--- src/rtl/phy_bringup_ctrl.sv ---
// rtl/phy_bringup_ctrl.sv - RGMII PHY bring-up and supervision sequencer
//
// Waits for both MMCM locks to stay high for LOCK_FILTER_CYCLES cycles in a row.
// It then holds the PHY in hardware reset for RST_HOLD_CYCLES cycles.
// Next it waits SETTLE_CYCLES cycles before enabling the RGMII RX/TX datapaths.
// In RUN it turns PHY interrupt falling edges into single-cycle link events.
//
// Ports:
//   clk125In        in   125 MHz system clock
//   rstBIn          in   asynchronous active-low reset
//   mmcm0LockedIn   in   MMCM0 lock (asynchronous)
//   mmcm1LockedIn   in   MMCM1 lock (asynchronous)
//   intBIn          in   PHY interrupt, active-low (asynchronous)
//   restartIn       in   single-cycle request to re-run the PHY reset sequence
//   phyRstBOut      out  PHY hardware reset, active-low
//   rxEnOut         out  RGMII RX datapath enable
//   txEnOut         out  RGMII TX datapath enable
//   linkEventOut    out  single-cycle pulse per qualified PHY interrupt
//   intCountOut     out  saturating count of link events since reset
//   stateOut        out  0 WAIT_LOCK, 1 PHY_RST, 2 SETTLE, 3 RUN
module phy_bringup_ctrl #(
    parameter int LOCK_FILTER_CYCLES = 16,
    parameter int RST_HOLD_CYCLES    = 1250000,
    parameter int SETTLE_CYCLES      = 6250000,
    parameter int CNT_W              = 24
) (
    input  logic       clk125In,
    input  logic       rstBIn,
    input  logic       mmcm0LockedIn,
    input  logic       mmcm1LockedIn,
    input  logic       intBIn,
    input  logic       restartIn,
    output logic       phyRstBOut,
    output logic       rxEnOut,
    output logic       txEnOut,
    output logic       linkEventOut,
    output logic [7:0] intCountOut,
    output logic [1:0] stateOut
);

    typedef enum logic [1:0] {
        WAIT_LOCK = 2'd0,
        PHY_RST   = 2'd1,
        SETTLE    = 2'd2,
        RUN       = 2'd3
    } state_t;

    localparam logic [CNT_W-1:0] FILT_LAST   = CNT_W'(LOCK_FILTER_CYCLES - 1);
    localparam logic [CNT_W-1:0] RST_LAST    = CNT_W'(RST_HOLD_CYCLES - 1);
    localparam logic [CNT_W-1:0] SETTLE_LAST = CNT_W'(SETTLE_CYCLES - 1);

    state_t           state;
    logic [1:0]       m0_sync;
    logic [1:0]       m1_sync;
    logic [1:0]       int_sync;
    logic [CNT_W-1:0] filt_cnt;
    logic [CNT_W-1:0] timer;
    logic             int_prev;
    logic             lock_ok;
    logic             int_b;

    // The interrupt synchronizer resets high so that the pin reads as idle out of reset.
    always_ff @(posedge clk125In or negedge rstBIn) begin
        if (!rstBIn) begin
            m0_sync  <= 2'b00;
            m1_sync  <= 2'b00;
            int_sync <= 2'b11;
        end else begin
            m0_sync  <= {m0_sync[0], mmcm0LockedIn};
            m1_sync  <= {m1_sync[0], mmcm1LockedIn};
            int_sync <= {int_sync[0], intBIn};
        end
    end

    assign lock_ok  = m0_sync[1] & m1_sync[1];
    assign int_b    = int_sync[1];
    assign stateOut = state;

    always_ff @(posedge clk125In or negedge rstBIn) begin
        if (!rstBIn) begin
            state        <= WAIT_LOCK;
            filt_cnt     <= '0;
            timer        <= '0;
            int_prev     <= 1'b1;
            phyRstBOut   <= 1'b0;
            rxEnOut      <= 1'b0;
            txEnOut      <= 1'b0;
            linkEventOut <= 1'b0;
            intCountOut  <= 8'd0;
        end else begin
            linkEventOut <= 1'b0;
            if (state == WAIT_LOCK) begin
                if (!lock_ok) begin
                    filt_cnt <= '0;
                end else if (filt_cnt == FILT_LAST) begin
                    state    <= PHY_RST;
                    filt_cnt <= '0;
                    timer    <= '0;
                end else begin
                    filt_cnt <= filt_cnt + 1'b1;
                end
            end else if (!lock_ok) begin
                // Lock loss outranks everything else.
                state      <= WAIT_LOCK;
                filt_cnt   <= '0;
                timer      <= '0;
                phyRstBOut <= 1'b0;
                rxEnOut    <= 1'b0;
                txEnOut    <= 1'b0;
            end else if (restartIn && state != PHY_RST) begin
                // A restart during PHY_RST is dropped so that the reset pulse width stays fixed.
                state      <= PHY_RST;
                timer      <= '0;
                phyRstBOut <= 1'b0;
                rxEnOut    <= 1'b0;
                txEnOut    <= 1'b0;
            end else begin
                case (state)
                    PHY_RST: begin
                        if (timer == RST_LAST) begin
                            state      <= SETTLE;
                            timer      <= '0;
                            phyRstBOut <= 1'b1;
                        end else begin
                            timer <= timer + 1'b1;
                        end
                    end
                    SETTLE: begin
                        if (timer == SETTLE_LAST) begin
                            state    <= RUN;
                            timer    <= '0;
                            rxEnOut  <= 1'b1;
                            txEnOut  <= 1'b1;
                            // If the interrupt is already low on entry, it does not count as an edge.
                            int_prev <= int_b;
                        end else begin
                            timer <= timer + 1'b1;
                        end
                    end
                    RUN: begin
                        int_prev <= int_b;
                        if (int_prev && !int_b) begin
                            linkEventOut <= 1'b1;
                            if (intCountOut != 8'hFF) begin
                                intCountOut <= intCountOut + 8'd1;
                            end
                        end
                    end
                    default: begin
                    end
                endcase
            end
        end
    end

endmodule
--- config.mk ---
export PLATFORM = asap7
export DESIGN_NAME = phy_bringup_ctrl
export DESIGN_NICKNAME = d
export VERILOG_FILES = /design/src/rtl/phy_bringup_ctrl.sv
export SDC_FILE = /design/constraint.sdc
export NUM_CORES = 1
export LEC_CHECK = 0
export ABC_AREA = 0
export BUFFER_PORTS_ARGS = -buffer_cell BUFx2_ASAP7_75t_R
export CORE_MARGIN = 1.2
export CORE_UTILIZATION = 45
export CORNER = TC
export CTS_BUF_LIST = BUFx4_ASAP7_75t_R BUFx8_ASAP7_75t_R
export DETAILED_ROUTE_END_ITERATION = 12
export PLACE_DENSITY = 0.69
export SYNTH_ARGS = -nofsm -noshare
export SYNTH_HDL_FRONTEND = slang
export SYNTH_SLANG_ARGS = --single-unit
--- constraint.sdc ---
# times in ps, capacitances in fF
create_clock -name clk125In -period 400 [get_ports clk125In]
set_input_delay 80 -clock clk125In [delete_from_list [all_inputs] [get_ports clk125In]]
set_output_delay 80 -clock clk125In [all_outputs]
set_load 0.5 [all_outputs]
**Word level (Yosys, flattened, before mapping)**

Cells that the tools add are included.

- Bits in registers: 68
- Input bits: 6
- Output and inout port bits: 14
- Word-level logic and storage cells: 82

- Mux-type cells: 35
- Eq/ne operators: 19
- Add/sub/neg operators: 3
- Reductions and logical operators: 11
- Bitwise logic cells: 3

Operator list:

| cell | count |
|---|---|
| $mux W24 | 11 |
| $add A24 B1 Y24 const B | 2 |
| $pmux W24 S2 | 1 |
| $eq A24 B21 Y1 const B | 1 |
| $eq A24 B23 Y1 const B | 1 |
| $eq A24 B4 Y1 const B | 1 |
| $mux W1 | 14 |
| $mux W2 | 7 |
| $ne A3 B1 Y1 const B | 4 |
| $ne A5 B5 Y1 const B | 2 |
| $reduce_and A5 Y1 | 2 |
| $reduce_and A3 Y1 | 3 |
| $add A8 B1 Y8 const B | 1 |
| $ne A8 B8 Y1 const B | 1 |
| $ne A2 B1 Y1 const B | 3 |
| $reduce_and A6 Y1 | 1 |
| $ne A5 B1 Y1 const B | 1 |
| $eq A2 B2 Y1 const B | 2 |
| $ne A2 B2 Y1 const B | 2 |
| $pmux W2 S2 | 1 |
| $eq A2 B1 Y1 const B | 1 |
| $logic_and A1 B1 Y1 | 2 |
| $logic_not A2 Y1 | 1 |
| $not A1 Y1 | 2 |
| 4 further kinds | 4 |

**Longest topological paths before layout**

Gate-level depths: netlist of run 1.

- Word-level depth: 7
- Gate-level depth with buffers: 9
- Gate-level depth less buffers: 6

**Worst setup path after synthesis of run 1**

OpenSTA, ideal clock, no wires.

- Path kind: register to register
- Start point: register filt_cnt[0]
- End point: register filt_cnt[22]
- Clock period less this slack: 330.7 ps
- Path buffers: 1
- Stages on the path, launching flop included: 8
- Required time: 381.2 ps
- Arrival: 311.9 ps
- Path slack: 69.3 ps
- Setup time: 18.8 ps
- Cells stage by stage: DFFASRHQNx1 BUFx6f OR4x1 OR4x1 OR3x1 OR2x2 XOR2x2 AND2x2

- Word-level cells in the longest chain between the ends: 4
- Elaborated cells on any way between the ends: 5
- Those cells by class: add/sub (1); eq/ne (1); mux (3)

RTL lines:

| element | line | source |
|---|---|---|
| start: declaration | 56 | `logic [CNT_W-1:0] filt_cnt;` |
| start signal: assignment | 100 | `filt_cnt <= filt_cnt + 1'b1;` |
| $add A24 B1 Y24 or $eq A24 B4 Y1 (tied branches) | 100, 95 |  |
| $mux W24 (*) | 95 | `end else if (filt_cnt == FILT_LAST) begin` |
| $mux W24 (*) | 93 | `if (!lock_ok) begin` |
| $mux W24 (*) | 92 | `if (state == WAIT_LOCK) begin` |

Every way passes the cells marked *; elsewhere a longest branch is shown, timed or not.
A chain may end at the register's enable or synchronous reset.

**Final worst setup path of run 1**

- Start point: register timer[1]
- End point: register timer[17]

- Word-level cells in the longest chain between the ends: 6
- Elaborated cells on any way between the ends: 9
- Those cells by class: add/sub (1); eq/ne (2); mux (6)

RTL lines:

| element | line | source |
|---|---|---|
| start: declaration | 57 | `logic [CNT_W-1:0] timer;` |
| start signal: assignment | 125 | `timer <= timer + 1'b1;` |
| start signal: assignment | 137 | `timer <= timer + 1'b1;` |
| $add A24 B1 Y24 (tied with other cells) | 125, 137 |  |
| $mux W24, on equally long branches | 129, 120 |  |
| $pmux W24 S2 (*) | 118 | `case (state)` |
| $mux W24 (*) | 110 | `end else if (restartIn && state != PHY_RST) begin` |
| $mux W24 (*) | 102 | `end else if (!lock_ok) begin` |
| $mux W24 (*) | 92 |  |

Marks and branches as above.

==> impl_results.html, run 1 <==
<table>
<tr><th>Metric</th><th>Value</th></tr>
<tr><th colspan="2">Outcome</th></tr>
<tr><td>Result of the run</td><td>finished clean</td></tr>
<tr><th colspan="2">Timing</th></tr>
<tr><td>Transition time at the pin with the least slew margin</td><td>125 ps</td></tr>
<tr><td>Final sum of negative setup slack</td><td>0 ps</td></tr>
<tr><td>Final hold slack</td><td>14.1 ps</td></tr>
<tr><td>Total of endpoints with negative setup slack in the final report</td><td>0</td></tr>
<tr><td>Final number of max-transition violations</td><td>0</td></tr>
<tr><td>Final period util</td><td>90.9%</td></tr>
<tr><td>Maximum achievable frequency</td><td>2750 MHz</td></tr>
<tr><td>Setup repair after global routing missed its margin</td><td>no</td></tr>
<tr><td>Slew Limit Headroom</td><td>60.9%</td></tr>
<tr><td>Hold violation total from the final report</td><td>0</td></tr>
<tr><td>Min Clock Period, post-route</td><td>363 ps</td></tr>
<tr><td>Setup clock skew after layout</td><td>4.70 ps</td></tr>
<tr><th colspan="2">Critical path</th></tr>
<tr><td>Reg-to-reg startpoint</td><td>timer[1]$_DFFE_PN0P_</td></tr>
<tr><td>Cell-by-cell listing of the critical path</td><td>OR4x1 &gt; OR4x1 &gt; OA31x2 &gt; AND4x2 &gt; OR3x2 &gt; BUFx3 &gt; AND2x2</td></tr>
<tr><td>Setup crit start kind</td><td>register</td></tr>
<tr><td>Crit path from</td><td>timer[1]$_DFFE_PN0P_</td></tr>
<tr><td>Arr. time, crit path</td><td>423 ps</td></tr>
<tr><td>Worst path most repeated cell</td><td>OR4x1</td></tr>
<tr><td>Cell type of the slowest stage on the worst timing path</td><td>DFFASRHQNx1</td></tr>
<tr><td>Cell depth of the worst flop-to-flop path</td><td>7</td></tr>
<tr><td>Kind of critical path</td><td>reg2reg</td></tr>
<tr><td>Worst Setup End Kind</td><td>register</td></tr>
<tr><td>Critical path required time</td><td>459 ps</td></tr>
<tr><td>Crit-path max FO</td><td>18</td></tr>
<tr><td>Slowest cell delay on critical path</td><td>75 ps</td></tr>
<tr><th colspan="2">Cells and area</th></tr>
<tr><td># nets final</td><td>453</td></tr>
<tr><td>Sequential cell area</td><td>25.8 um^2</td></tr>
<tr><td>Final Util</td><td>54.4%</td></tr>
<tr><td>Synth-to-layout area growth</td><td>16.0%</td></tr>
<tr><td>Antenna fix cells</td><td>0</td></tr>
<tr><td>Fraction of layout instances using a drive strength above 1</td><td>25.4%</td></tr>
<tr><td>Filler cell count in the final layout</td><td>608</td></tr>
<tr><td>Area occupied by multi-input gates</td><td>25.4 um^2</td></tr>
<tr><th colspan="2">Power and ir drop</th></tr>
<tr><td>Maximum ir drop on the vdd rail</td><td>2920 uV</td></tr>
<tr><td>Pleak</td><td>42.7 nW</td></tr>
<tr><td>Power density of the placed cells</td><td>6130 mW/mm^2</td></tr>
<tr><th colspan="2">Drt</th></tr>
<tr><td>Final ANT Viol Nets</td><td>0</td></tr>
<tr><td>Mean routed wirelength per cell</td><td>1.78 um</td></tr>
<tr><td>Per-cell via count in the routed design</td><td>6.89</td></tr>
<tr><td>DRC</td><td>0</td></tr>
<tr><td>Number of DRC markers after the initial detailed-route iteration</td><td>70</td></tr>
<tr><td>Iteration count of the initial detailed-routing pass</td><td>2</td></tr>
<tr><td>Total length of routed wires</td><td>942 um</td></tr>
<tr><td>Detailed-route via count</td><td>3,651</td></tr>
<tr><th colspan="2">Synth</th></tr>
<tr><td>Compound-gate portion of the synthesized area</td><td>11.1%</td></tr>
<tr><td>Most common flop cell mapped by yosys</td><td>DFFASRHQNx1</td></tr>
<tr><td>Proportion of register bits with asynchronous set or reset after synthesis</td><td>100%</td></tr>
<tr><td>Post-synth top cells</td><td>DFFASRHQNx1 (68), OR4x1 (34), OR3x1 (32)</td></tr>
<tr><td>Combinational family with the most area after synthesis</td><td>simple AND/OR/NAND/NOR gates</td></tr>
<tr><td>Area share of xor/xnor cells in the synthesized design</td><td>6.62%</td></tr>
<tr><td>Area fraction in and, or, nand and nor cells after synthesis</td><td>29.9%</td></tr>
<tr><td>Post-synthesis adder-cell area fraction</td><td>0%</td></tr>
<tr><td>Area contributors post-synth</td><td>DFFASRHQNx1 (48%), OR4x1 (6.5%), OR3x1 (5.3%), OAI21x1 (4.6%), XOR2x2 (4.2%)</td></tr>
<tr><td>Most frequent cell after synthesis</td><td>DFFASRHQNx1</td></tr>
<tr><td>Area share of the largest cell type after synthesis</td><td>48.3%</td></tr>
<tr><td>Library cell occupying the most area in the post-synthesis netlist</td><td>DFFASRHQNx1</td></tr>
<tr><td>Synth unique cells</td><td>32</td></tr>
<tr><td>Proportion of synthesized chip area in sequential cells</td><td>48.3%</td></tr>
<tr><td>Count of synthesis-stage warnings from yosys</td><td>1</td></tr>
<tr><td>Number of synthesized register bits</td><td>68</td></tr>
<tr><td>Post-synthesis area per instance</td><td>0.153 um^2</td></tr>
<tr><td>Number of instances in the synthesized netlist</td><td>348</td></tr>
<tr><td>Post-Syn Area</td><td>53.3 um^2</td></tr>
<tr><th colspan="2">Clocking</th></tr>
<tr><td>Clock input transition at the sequential cells of the worst setup and hold paths</td><td>25 ps</td></tr>
<tr><td>Largest buffer count on any clock path</td><td>2</td></tr>
<tr><td>Worst-Skew Late Latency</td><td>63 ps</td></tr>
<tr><td>Clock tree from TritonCTS</td><td>built</td></tr>
<tr><td>Root Buffer Master</td><td>BUFx4</td></tr>
<tr><td>Number of clock buffers inserted by TritonCTS</td><td>9</td></tr>
<tr><td>Setup Buffers After CTS</td><td>0</td></tr>
<tr><td>Clk sink count</td><td>68</td></tr>
<tr><td>Post-cts resize count</td><td>0</td></tr>
<tr><td>Hold buffer count at CTS</td><td>0</td></tr>
<tr><td>CTS H-Tree Depth</td><td>3</td></tr>
<tr><th colspan="2">Worst hold path</th></tr>
<tr><td>Startpoint of the worst hold path</td><td>mmcm0LockedIn</td></tr>
<tr><td>Depth of the worst hold-timing path</td><td>1</td></tr>
<tr><td>Path category of the worst min-delay check</td><td>in2reg</td></tr>
<tr><th colspan="2">Global route</th></tr>
<tr><td>Vias in the first global route</td><td>3,383</td></tr>
<tr><td>Grt ovf</td><td>0</td></tr>
<tr><td>Wire length of the first global-routing pass</td><td>1.58 mm</td></tr>
<tr><td>GRT Overall Usage</td><td>6.65%</td></tr>
<tr><td>Maximum number of pins on one net before global-route repair</td><td>27</td></tr>
<tr><th colspan="2">Floorplan</th></tr>
<tr><td>Floorplan die height</td><td>13.3 um</td></tr>
<tr><td>Row count</td><td>39</td></tr>
<tr><td>Core area</td><td>114 um^2</td></tr>
<tr><td>Top Ports</td><td>20</td></tr>
<tr><td>Full die area</td><td>176 um^2</td></tr>
<tr><td>Effective utilization at floorplan</td><td>46.9%</td></tr>
<tr><td>Overall die width</td><td>13.3 um</td></tr>
<tr><th colspan="2">Place</th></tr>
<tr><td>Final HPWL from detailed placement</td><td>687 um</td></tr>
<tr><td>Number of port buffers</td><td>19</td></tr>
<tr><td>Routability congestion estimate</td><td>0.518</td></tr>
<tr><th colspan="2">Flow run</th></tr>
<tr><td>Max_cap viols</td><td>0</td></tr>
</table>
-- metrics by stage --
stage	worst slack, ps	area [um^2]	power (mW)	std cells
final	36.5	61.8	0.379	530
after global routing	22.6	61.8	0.394	530
after CTS	38.2	61.8	0.381	530
after detailed placement	35.7	60.1	0.253	514
after global placement	38.8	60.1	0.251	514
after floorplan	69.3	56.2	0.233	415
-- critical path, delay by kind of cell (launching register included) --
kind / cells / cell delay [ps]
flops: 1 / 75
simple gates: 5 / 212
buf+inv: 1 / 36
compound gates: 1 / 34
-- layout by cell type, fill, tap and decap left out, types with 14 or more instances in the layout --
cell / instances
AND2x2: 17
OR4x1: 34
TIEHIx1: 68
AND3x1: 22
DFFASRHQNx1: 68
XOR2x2: 14
BUFx2: 19
OR3x1: 32
OAI21x1: 21
NAND2x1: 22
BUFx3: 14
INVx1: 22
-- flip-flops by register name, indices dropped and copies added (netlist names) --
| register | flops |
|---|---|
| filt_cnt | 24 |
| timer | 24 |
| intCountOut | 8 |
| int_sync | 2 |
| m0_sync | 2 |
| m1_sync | 2 |
| stateOut | 2 |
| int_prev | 1 |
| linkEventOut | 1 |
| phyRstBOut | 1 |
| txEnOut | 1 |
-- path summary, 6_finish.rpt --
check                      slack (ps)                    endpoint
max                                37       timer[17]$_DFFE_PN0P_
min                                14        m0_sync[0]$_DFF_PN0_
max reg2reg                        37       timer[17]$_DFFE_PN0P_
min reg2reg                        45       int_sync[1]$_DFF_PN1_
max in group asynchronous         272     filt_cnt[7]$_DFFE_PN0P_
min in group asynchronous          30  intCountOut[6]$_DFFE_PN0P_
-- power breakdown --
group          switching [mW]  internal (mW)
registers             0.00676          0.132
clock network          0.0811         0.0493
logic                  0.0686         0.0417
-- area by class of cell --
| cell class | instances | share of cell area [%] |
|---|---|---|
| Clock buffer | 9 | 1.49 |
| Clock inverter | 7 | 1.32 |
| Inverter | 22 | 1.56 |
| Multi-Input combinational cell | 244 | 41.0 |
| Sequential cell | 68 | 41.7 |
| Tap cell | 78 | 3.68 |
| Tie cell | 68 | 4.81 |
| Timing Repair Buffer | 34 | 4.46 |
-- kinds of logic after synthesis --
| group | after synthesis |
|---|---|
| AO/OA/AOI/OAI | 52 |
| buffers and inverters | 35 |
| other | 1 |
| AND/OR/NAND/NOR | 170 |
| flip-flops | 68 |
| XOR/XNOR | 22 |
-- per-layer routing --
metal,wire [um],part of all wire (%),GRT usage [%]
M4,65,6.9,1.55
M5,23,2.4,1.92
M6,0,0,0
M3,511,54,14.4
M2,342,36,14.5
M7,0,0,0
No activity file was read; power rests on OpenSTA's default activity.
==> inputs of run 2 (changes only) <==
Settings changed: BUFFER_PORTS_ARGS -buffer_cell BUFx2_ASAP7_75t_R to -buffer_cell BUFx4_ASAP7_75t_R, CELL_PAD_IN_SITES_DETAIL_PLACEMENT set to 1, CELL_PAD_IN_SITES_GLOBAL_PLACEMENT set to 1, CTS_BUF_LIST BUFx4_ASAP7_75t_R BUFx8_ASAP7_75t_R to not set, PLACE_DENSITY 0.69 to 0.79.
==> run 2 against run 1 <==
Non-clock buffer count shrank 1. Final cell count decreased by 0.19%. Flip-flop and latch count stayed put. Largest power group is now clock. Combinational power is essentially flat. Register-to-register slack worse by 8 ps. Worst setup slack worse by 8.0 ps. Sequential power barely moved. Worst hold slack gained 9.3 ps. Clock skew decreased by 0.64 ps. Wire length grew 5.5%. First-iteration DRC count down 4.3%. Die area did not move.
==> impl_results.html, run 2 (synthesis results as in run 1) <==
<table>
<tr><th>Metric</th><th>Value</th></tr>
<tr><th colspan="2">Timing</th></tr>
<tr><td>Final hold slack</td><td>23.4 ps (+9.29 ps)</td></tr>
<tr><td>Transition time at the pin with the least slew margin</td><td>170 ps (+45.3 ps)</td></tr>
<tr><td>Setup repair after global routing missed its margin</td><td>no</td></tr>
<tr><td>Hold violation total from the final report</td><td>0 (unchanged)</td></tr>
<tr><td>Min Clock Period, post-route</td><td>371 ps (+7.98 ps)</td></tr>
<tr><td>Maximum achievable frequency</td><td>2690 MHz (-2.1%)</td></tr>
<tr><td>Slew Limit Headroom</td><td>46.7% (-14 points)</td></tr>
<tr><td>Final sum of negative setup slack</td><td>0 ps (unchanged)</td></tr>
<tr><td>Final period util</td><td>92.9% (+2.0 points)</td></tr>
<tr><td>Setup clock skew after layout</td><td>4.06 ps (-0.637 ps)</td></tr>
<tr><td>Final number of max-transition violations</td><td>0 (unchanged)</td></tr>
<tr><td>Final critical-path setup slack</td><td>28.5 ps (-7.98 ps)</td></tr>
<tr><td>Total of endpoints with negative setup slack in the final report</td><td>0 (unchanged)</td></tr>
<tr><th colspan="2">Drt</th></tr>
<tr><td>DRC</td><td>0 (unchanged)</td></tr>
<tr><td>Detailed-route via count</td><td>3,619 (-0.88%)</td></tr>
<tr><td>Final ANT Viol Nets</td><td>0 (unchanged)</td></tr>
<tr><td>Total routed wire length on the M2 layer</td><td>371 um (+8.5%)</td></tr>
<tr><td>Total length of routed wires</td><td>994 um (+5.5%)</td></tr>
<tr><td>Mean routed wirelength per cell</td><td>1.88 um (+5.7%)</td></tr>
<tr><td>Number of DRC markers after the initial detailed-route iteration</td><td>67 (-4.3%)</td></tr>
<tr><td>Iteration count of the initial detailed-routing pass</td><td>3 (+1)</td></tr>
<tr><td>Per-cell via count in the routed design</td><td>6.84 (-0.69%)</td></tr>
<tr><td>Routed length on M3</td><td>540 um (+5.7%)</td></tr>
<tr><td>Routed length on M4</td><td>57 um (-12%)</td></tr>
<tr><th colspan="2">Worst hold path</th></tr>
<tr><td>Path category of the worst min-delay check</td><td>in2reg</td></tr>
<tr><th colspan="2">Clocking</th></tr>
<tr><td>Setup Buffers After CTS</td><td>0 (unchanged)</td></tr>
<tr><td>Clock tree from TritonCTS</td><td>built</td></tr>
<tr><td>Worst-Skew Late Latency</td><td>63 ps (about the same)</td></tr>
<tr><td>CTS H-Tree Depth</td><td>3 (unchanged)</td></tr>
<tr><td>Hold buffer count at CTS</td><td>0 (unchanged)</td></tr>
<tr><td>Root Buffer Master</td><td>BUFx4</td></tr>
<tr><td>Clock input transition at the sequential cells of the worst setup and hold paths</td><td>22 ps (-3 ps)</td></tr>
<tr><td>Post-cts resize count</td><td>0 (unchanged)</td></tr>
<tr><td>Clk sink count</td><td>68 (unchanged)</td></tr>
<tr><td>Largest buffer count on any clock path</td><td>2 (unchanged)</td></tr>
<tr><td>Number of clock buffers inserted by TritonCTS</td><td>9 (unchanged)</td></tr>
<tr><th colspan="2">Cells and area</th></tr>
<tr><td>Filler cell count in the final layout</td><td>739 (+22%)</td></tr>
<tr><td># nets final</td><td>452 (-0.22%)</td></tr>
<tr><td>Fraction of layout instances using a drive strength above 1</td><td>25.3% (-0.17 points)</td></tr>
<tr><td>Leading cell types in the layout, fill and taps excluded</td><td>DFFASRHQNx1 (68), TIEHIx1 (68), OR4x1 (34)</td></tr>
<tr><td>Antenna fix cells</td><td>0 (unchanged)</td></tr>
<tr><td>Synth-to-layout area growth</td><td>17.1%</td></tr>
<tr><td>Area occupied by multi-input gates</td><td>25.4 um^2 (unchanged)</td></tr>
<tr><td>Biggest registers after layout</td><td>filt_cnt: 24 flops, timer: 24 flops, intCountOut: 8 flops</td></tr>
<tr><td>Sequential cell area</td><td>25.8 um^2 (unchanged)</td></tr>
<tr><td>Final Util</td><td>54.9% (+0.51 points)</td></tr>
<tr><th colspan="2">Outcome</th></tr>
<tr><td>Result of the run</td><td>finished clean</td></tr>
<tr><th colspan="2">Floorplan</th></tr>
<tr><td>Effective utilization at floorplan</td><td>46.9% (unchanged)</td></tr>
<tr><td>Floorplan die height</td><td>13.3 um (unchanged)</td></tr>
<tr><td>Full die area</td><td>176 um^2 (unchanged)</td></tr>
<tr><td>Core area</td><td>114 um^2 (unchanged)</td></tr>
<tr><td>Top Ports</td><td>20 (unchanged)</td></tr>
<tr><td>Overall die width</td><td>13.3 um (unchanged)</td></tr>
<tr><td>Row count</td><td>39 (unchanged)</td></tr>
<tr><th colspan="2">Place</th></tr>
<tr><td>Routability congestion estimate</td><td>0.548 (+5.8%)</td></tr>
<tr><td>Final HPWL from detailed placement</td><td>727 um (+5.9%)</td></tr>
<tr><td>Pre-CTS WS</td><td>33.3 ps (-2.37 ps)</td></tr>
<tr><td>Number of port buffers</td><td>19 (unchanged)</td></tr>
<tr><th colspan="2">Critical path</th></tr>
<tr><td>Setup crit start kind</td><td>register</td></tr>
<tr><td>Crit-path max FO</td><td>24 (+6)</td></tr>
<tr><td>Worst Setup End Kind</td><td>register</td></tr>
<tr><td>Critical path required time</td><td>457 ps (-3 ps)</td></tr>
<tr><td>Arr. time, crit path</td><td>428 ps (+5 ps)</td></tr>
<tr><td>Kind of critical path</td><td>reg2reg</td></tr>
<tr><th colspan="2">Global route</th></tr>
<tr><td>Grt ovf</td><td>0 (unchanged)</td></tr>
<tr><td>Maximum number of pins on one net before global-route repair</td><td>69 (+160%)</td></tr>
<tr><td>Vias in the first global route</td><td>3,466 (+2.5%)</td></tr>
<tr><td>GRT Overall Usage</td><td>7.11% (+0.46 points)</td></tr>
<tr><td>Wire length of the first global-routing pass</td><td>1.66 mm (+4.9%)</td></tr>
<tr><th colspan="2">Flow run</th></tr>
<tr><td>Max_cap viols</td><td>0 (unchanged)</td></tr>
<tr><th colspan="2">Power and ir drop</th></tr>
<tr><td>Maximum ir drop on the vdd rail</td><td>2980 uV (+2.2%)</td></tr>
<tr><td>Power density of the placed cells</td><td>6480 mW/mm^2 (+5.7%)</td></tr>
<tr><td>Pleak</td><td>44.4 nW (+4.1%)</td></tr>
</table>
[run 2: cell count changes in the layout (fill, tap and decap cells not counted), sizes merged]
cell | before | now
BUF | 43 | 47
CKINVDC | 1 | 0
INV | 28 | 24
[run 2: metal layers]
layer,GRT usage [%],vias to the layer above,share of wire (%)
M5,2.49,0,2.5
M6,0,0,0
M7,0,-,0
M3,15.1,141,54
M4,1.40,26,5.7
M1,-,1368,-
M2,15.6,2084,37
[run 2: cell type report]
type                    instances  area share, %
clock buffers                  14           2.80
multi-input cells             244           40.6
well taps                      78           3.64
tie cells                      68           4.76
clock inverters                 2          0.257
inverters                      22           1.54
flip-flops and latches         68           41.3
repair buffers                 33           5.07
[run 2: where the power goes]
group          internal, mW  switching, mW
clock                0.0823         0.0724
sequential            0.132        0.00598
combinational        0.0426         0.0697
[run 2: path summary, 6_finish.rpt]
kind / from / to / slack [ps] / cells after the start
setup / recovery: timer[1]$_DFFE_PN0P_ / timer[11]$_DFFE_PN0P_ / 29 / 6
hold reg to reg: int_sync[0]$_DFF_PN1_ / int_sync[1]$_DFF_PN1_ / 45 / 1
max in group asynchronous: rstBIn / int_sync[0]$_DFF_PN1_ / 273 / 1
hold / removal: intBIn / int_sync[0]$_DFF_PN1_ / 23 / 1
setup reg to reg: timer[1]$_DFFE_PN0P_ / timer[11]$_DFFE_PN0P_ / 29 / 6
min in group asynchronous: rstBIn / intCountOut[4]$_DFFE_PN0P_ / 44 / 1
[run 2: through the flow]
step                      cell area, um^2  power, mW  std cells
after floorplan                      56.2      0.233        415
after global placement               60.5      0.253        513
after detailed placement             60.5      0.255        513
after CTS                            62.4      0.407        529
after global routing                 62.4      0.421        529
final                                62.4      0.405        529
[run 2: worst max-delay path, cell delays in order, from the launching register on]
cell and delay [ps]:
DFFASRHQNx1 75, OR4x1 52, OR4x1 54, OA31x2 33, AND4x2 25, OR3x2 65
OA211x2 58
==> inputs of run 3 (changes only) <==
Settings changed: ABC_AREA 0 to 1, PLACE_DENSITY 0.79 to 0.8.
==> run 3 against run 2 <==
Sequential share of layout area fell by 8.2 points. Synthesized area increased by 31%. Core utilization shrank 3.1 points. Clock power about the same. Register-to-register slack gained 39 ps.
==> impl_results.html, run 3 <==
<table>
<tr><th>Metric</th><th>Value</th></tr>
<tr><th colspan="2">Outcome</th></tr>
<tr><td>Result of the run</td><td>finished clean</td></tr>
<tr><th colspan="2">Power and ir drop</th></tr>
<tr><td>Pleak</td><td>60.4 nW (+36%)</td></tr>
<tr><td>Maximum ir drop on the vdd rail</td><td>1140 uV (-62%)</td></tr>
<tr><td>Power density of the placed cells</td><td>3850 mW/mm^2 (-41%)</td></tr>
<tr><th colspan="2">Global route</th></tr>
<tr><td>Vias in the first global route</td><td>4,336 (+25%)</td></tr>
<tr><td>GRT Overall Usage</td><td>7.22% (+0.10 points)</td></tr>
<tr><td>Grt ovf</td><td>0 (unchanged)</td></tr>
<tr><td>Maximum number of pins on one net before global-route repair</td><td>42 (-39%)</td></tr>
<tr><td>Wire length of the first global-routing pass</td><td>2.09 mm (+26%)</td></tr>
<tr><th colspan="2">Timing</th></tr>
<tr><td>Hold violation total from the final report</td><td>0 (unchanged)</td></tr>
<tr><td>Min Clock Period, post-route</td><td>332 ps (-39.4 ps)</td></tr>
<tr><td>Final period util</td><td>83.0% (-9.8 points)</td></tr>
<tr><td>Final number of max-transition violations</td><td>0 (unchanged)</td></tr>
<tr><td>Final sum of negative setup slack</td><td>0 ps (unchanged)</td></tr>
<tr><td>Setup repair after global routing missed its margin</td><td>no</td></tr>
<tr><td>Slew Limit Headroom</td><td>63.2% (+16 points)</td></tr>
<tr><td>Total of endpoints with negative setup slack in the final report</td><td>0 (unchanged)</td></tr>
<tr><td>Transition time at the pin with the least slew margin</td><td>118 ps (-52.6 ps)</td></tr>
<tr><td>Maximum achievable frequency</td><td>3010 MHz (+12%)</td></tr>
<tr><td>Setup clock skew after layout</td><td>5.12 ps (+1.06 ps)</td></tr>
<tr><th colspan="2">Synth</th></tr>
<tr><td>Combinational family with the most area after synthesis</td><td>simple AND/OR/NAND/NOR gates</td></tr>
<tr><td>Library cell occupying the most area in the post-synthesis netlist</td><td>DFFASRHQNx1</td></tr>
<tr><td>Area contributors post-synth</td><td>DFFASRHQNx1 (37%), NAND2x1 (9.9%), NOR2x1 (7.6%), OAI21x1 (7.4%), XOR2x2 (5.7%)</td></tr>
<tr><td>Post-Syn Area</td><td>69.8 um^2 (+31%)</td></tr>
<tr><td>Most frequent cell after synthesis</td><td>NAND2x1</td></tr>
<tr><td>Post-synthesis adder-cell area fraction</td><td>0% (unchanged)</td></tr>
<tr><td>Area share of the largest cell type after synthesis</td><td>36.9% (-11 points)</td></tr>
<tr><td>Synth unique cells</td><td>35 (+9.4%)</td></tr>
<tr><td>Post-synthesis area per instance</td><td>0.138 um^2 (-10%)</td></tr>
<tr><td>Area fraction in and, or, nand and nor cells after synthesis</td><td>35.8% (+5.9 points)</td></tr>
<tr><td>Most common flop cell mapped by yosys</td><td>DFFASRHQNx1</td></tr>
<tr><td>Post-synth top cells</td><td>NAND2x1 (79), DFFASRHQNx1 (68), NOR2x1 (61)</td></tr>
<tr><td>Count of synthesis-stage warnings from yosys</td><td>1 (unchanged)</td></tr>
<tr><td>Proportion of synthesized chip area in sequential cells</td><td>36.9% (-11 points)</td></tr>
<tr><td>Number of synthesized register bits</td><td>68 (unchanged)</td></tr>
<tr><td>Compound-gate portion of the synthesized area</td><td>13.3% (+2.3 points)</td></tr>
<tr><td>Number of instances in the synthesized netlist</td><td>507 (+46%)</td></tr>
<tr><td>Area share of xor/xnor cells in the synthesized design</td><td>6.21% (-0.41 points)</td></tr>
<tr><td>Proportion of register bits with asynchronous set or reset after synthesis</td><td>100% (unchanged)</td></tr>
<tr><th colspan="2">Floorplan</th></tr>
<tr><td>Effective utilization at floorplan</td><td>46.4% (-0.45 points)</td></tr>
<tr><td>Core area</td><td>150 um^2 (+32%)</td></tr>
<tr><td>Row count</td><td>45 (+15%)</td></tr>
<tr><td>Top Ports</td><td>20 (unchanged)</td></tr>
<tr><td>Floorplan die height</td><td>14.9 um (+12%)</td></tr>
<tr><td>Full die area</td><td>221 um^2 (+25%)</td></tr>
<tr><td>Overall die width</td><td>14.9 um (+12%)</td></tr>
<tr><th colspan="2">Cells and area</th></tr>
<tr><td>Post-route cell area</td><td>77.8 um^2 (+25%)</td></tr>
<tr><td>Antenna fix cells</td><td>0 (unchanged)</td></tr>
<tr><td># nets final</td><td>602 (+33%)</td></tr>
<tr><td>Fraction of layout instances using a drive strength above 1</td><td>24.5% (-0.82 points)</td></tr>
<tr><td>Synth-to-layout area growth</td><td>11.5%</td></tr>
<tr><td>Leading cell type in the layout, fill and taps excluded</td><td>NAND2x1</td></tr>
<tr><td>Leading cell types in the layout, fill and taps excluded</td><td>NAND2x1 (79), DFFASRHQNx1 (68), TIEHIx1 (68)</td></tr>
<tr><td>Biggest registers after layout</td><td>filt_cnt: 24 flops, timer: 24 flops, intCountOut: 8 flops</td></tr>
<tr><th colspan="2">Clocking</th></tr>
<tr><td>Setup Buffers After CTS</td><td>0 (unchanged)</td></tr>
<tr><td>Root Buffer Master</td><td>BUFx4</td></tr>
<tr><td>Largest buffer count on any clock path</td><td>2 (unchanged)</td></tr>
<tr><td>Post-cts resize count</td><td>0 (unchanged)</td></tr>
<tr><td>Clk sink count</td><td>68 (unchanged)</td></tr>
<tr><td>CTS H-Tree Depth</td><td>3 (unchanged)</td></tr>
<tr><td>Clock input transition at the sequential cells of the worst setup and hold paths</td><td>25 ps (+3 ps)</td></tr>
<tr><td>Clock tree from TritonCTS</td><td>built</td></tr>
<tr><td>Number of clock buffers inserted by TritonCTS</td><td>9 (unchanged)</td></tr>
<tr><td>Worst-Skew Late Latency</td><td>65 ps (+2 ps)</td></tr>
<tr><td>Hold buffer count at CTS</td><td>0 (unchanged)</td></tr>
<tr><th colspan="2">Drt</th></tr>
<tr><td>Iteration count of the initial detailed-routing pass</td><td>3 (unchanged)</td></tr>
<tr><td>Number of DRC markers after the initial detailed-route iteration</td><td>68 (+1.5%)</td></tr>
<tr><td>Final ANT Viol Nets</td><td>0 (unchanged)</td></tr>
<tr><td>Total length of routed wires</td><td>1.24 mm (+25%)</td></tr>
<tr><td>Mean routed wirelength per cell</td><td>1.79 um (-4.7%)</td></tr>
<tr><td>DRC</td><td>0 (unchanged)</td></tr>
<tr><td>Detailed-route via count</td><td>4,318 (+19%)</td></tr>
<tr><td>Per-cell via count in the routed design</td><td>6.25 (-8.7%)</td></tr>
<tr><th colspan="2">Place</th></tr>
<tr><td>Routability congestion estimate</td><td>0.527 (-3.7%)</td></tr>
<tr><td>Post-DP Area</td><td>75.9 um^2 (+25%)</td></tr>
<tr><td>Number of port buffers</td><td>19 (unchanged)</td></tr>
<tr><td>Final HPWL from detailed placement</td><td>963 um (+32%)</td></tr>
<tr><th colspan="2">Critical path</th></tr>
<tr><td>Setup crit start kind</td><td>register</td></tr>
<tr><td>Worst Setup End Kind</td><td>register</td></tr>
<tr><td>Critical path required time</td><td>445 ps (-12 ps)</td></tr>
<tr><td>Worst reg-to-reg setup slack</td><td>68 ps (+39 ps)</td></tr>
<tr><td>Arr. time, crit path</td><td>377 ps (-51 ps)</td></tr>
<tr><td>Kind of critical path</td><td>reg2reg</td></tr>
<tr><td>Crit-path max FO</td><td>24 (unchanged)</td></tr>
<tr><th colspan="2">Worst hold path</th></tr>
<tr><td>Path category of the worst min-delay check</td><td>in2reg</td></tr>
<tr><th colspan="2">Flow run</th></tr>
<tr><td>Max_cap viols</td><td>0 (unchanged)</td></tr>
</table>
[run 3: cell count changes after synthesis, sizes merged, moves of 5 or more]
cell / delta
NAND2: +68
NOR2: +57
INV: +46
OR4: -31
OR3: -29
OAI21: +23
AOI21: +15
AND2: +11
XOR2: +11
NAND3: +9
XNOR2: -6
AND4: -5
NOR3: +5
[run 3: cells by family after synthesis]
kind of cell           Yosys count
AND/OR/NAND/NOR                246
other                            1
flip-flops                      68
AO/OA/AOI/OAI                   81
buffers and inverters           84
XOR/XNOR                        27
[run 3: per-stage QoR]
stage               util (%)  cells  total power, mW  setup slack (ps)  hold slack, ps
detailed placement      50.5    675            0.150              68.7            47.2
CTS                     51.8    691            0.303              70.3            17.6
finish                  51.8    691            0.300              67.9            20.1
floorplan                  -    574            0.143               106            46.6
global placement        50.5    675            0.149              73.0            47.1
global route            51.8    691            0.311              55.4            14.7
[run 3: power breakdown]
part           total, mW  switching, mW  internal (mW)  leakage, nW
sequential         0.124        0.00379          0.120         9.92
combinational     0.0224         0.0157        0.00668         48.1
clock              0.154         0.0775         0.0761         2.38
[run 3: per-layer routing]
metal | up-vias | global-route usage [%] | wire length, um
M1 | 1702 | - | -
M4 | 25 | 1.42 | 63
M2 | 2447 | 16.2 | 496
M6 | 0 | 0 | 0
M7 | - | 0 | 0
M3 | 144 | 15.1 | 651
M5 | 0 | 2.18 | 27
[run 3: layout make-up]
| cell class | count | area (um^2) |
|---|---|---|
| Fill cell | 1029 | 72.4 |
| Multi-Input combinational cell | 354 | 38.6 |
| Sequential cell | 68 | 25.8 |
| Inverter | 68 | 3.21 |
| Tie cell | 68 | 2.97 |
| Timing Repair Buffer | 27 | 2.76 |
| Tap cell | 90 | 2.62 |
| Clock buffer | 12 | 1.53 |
| Clock inverter | 4 | 0.335 |
[run 3: worst paths after layout]
check | depth (start not counted) | endpoint | startpoint
worst max-delay path | 8 | timer[21]$_DFFE_PN0P_ | stateOut[1]$_DFFE_PN0P_
worst min-delay path | 1 | int_sync[0]$_DFF_PN1_ | intBIn
worst max register to register | 8 | timer[21]$_DFFE_PN0P_ | stateOut[1]$_DFFE_PN0P_
worst min register to register | 1 | m0_sync[1]$_DFF_PN0_ | m0_sync[0]$_DFF_PN0_
max in group asynchronous | 2 | timer[15]$_DFFE_PN0P_ | rstBIn
min in group asynchronous | 1 | filt_cnt[18]$_DFFE_PN0P_ | rstBIn
[run 3: worst max-delay path, cell delays in order, from the launching register on]
cell and delay (ps):
DFFASRHQNx1 97, NAND2x2 45, AND2x4 37, AND2x2 27, INVx2 11, AOI21x1 15
BUFx6f 36, OAI21x1 21, OAI21x1 15
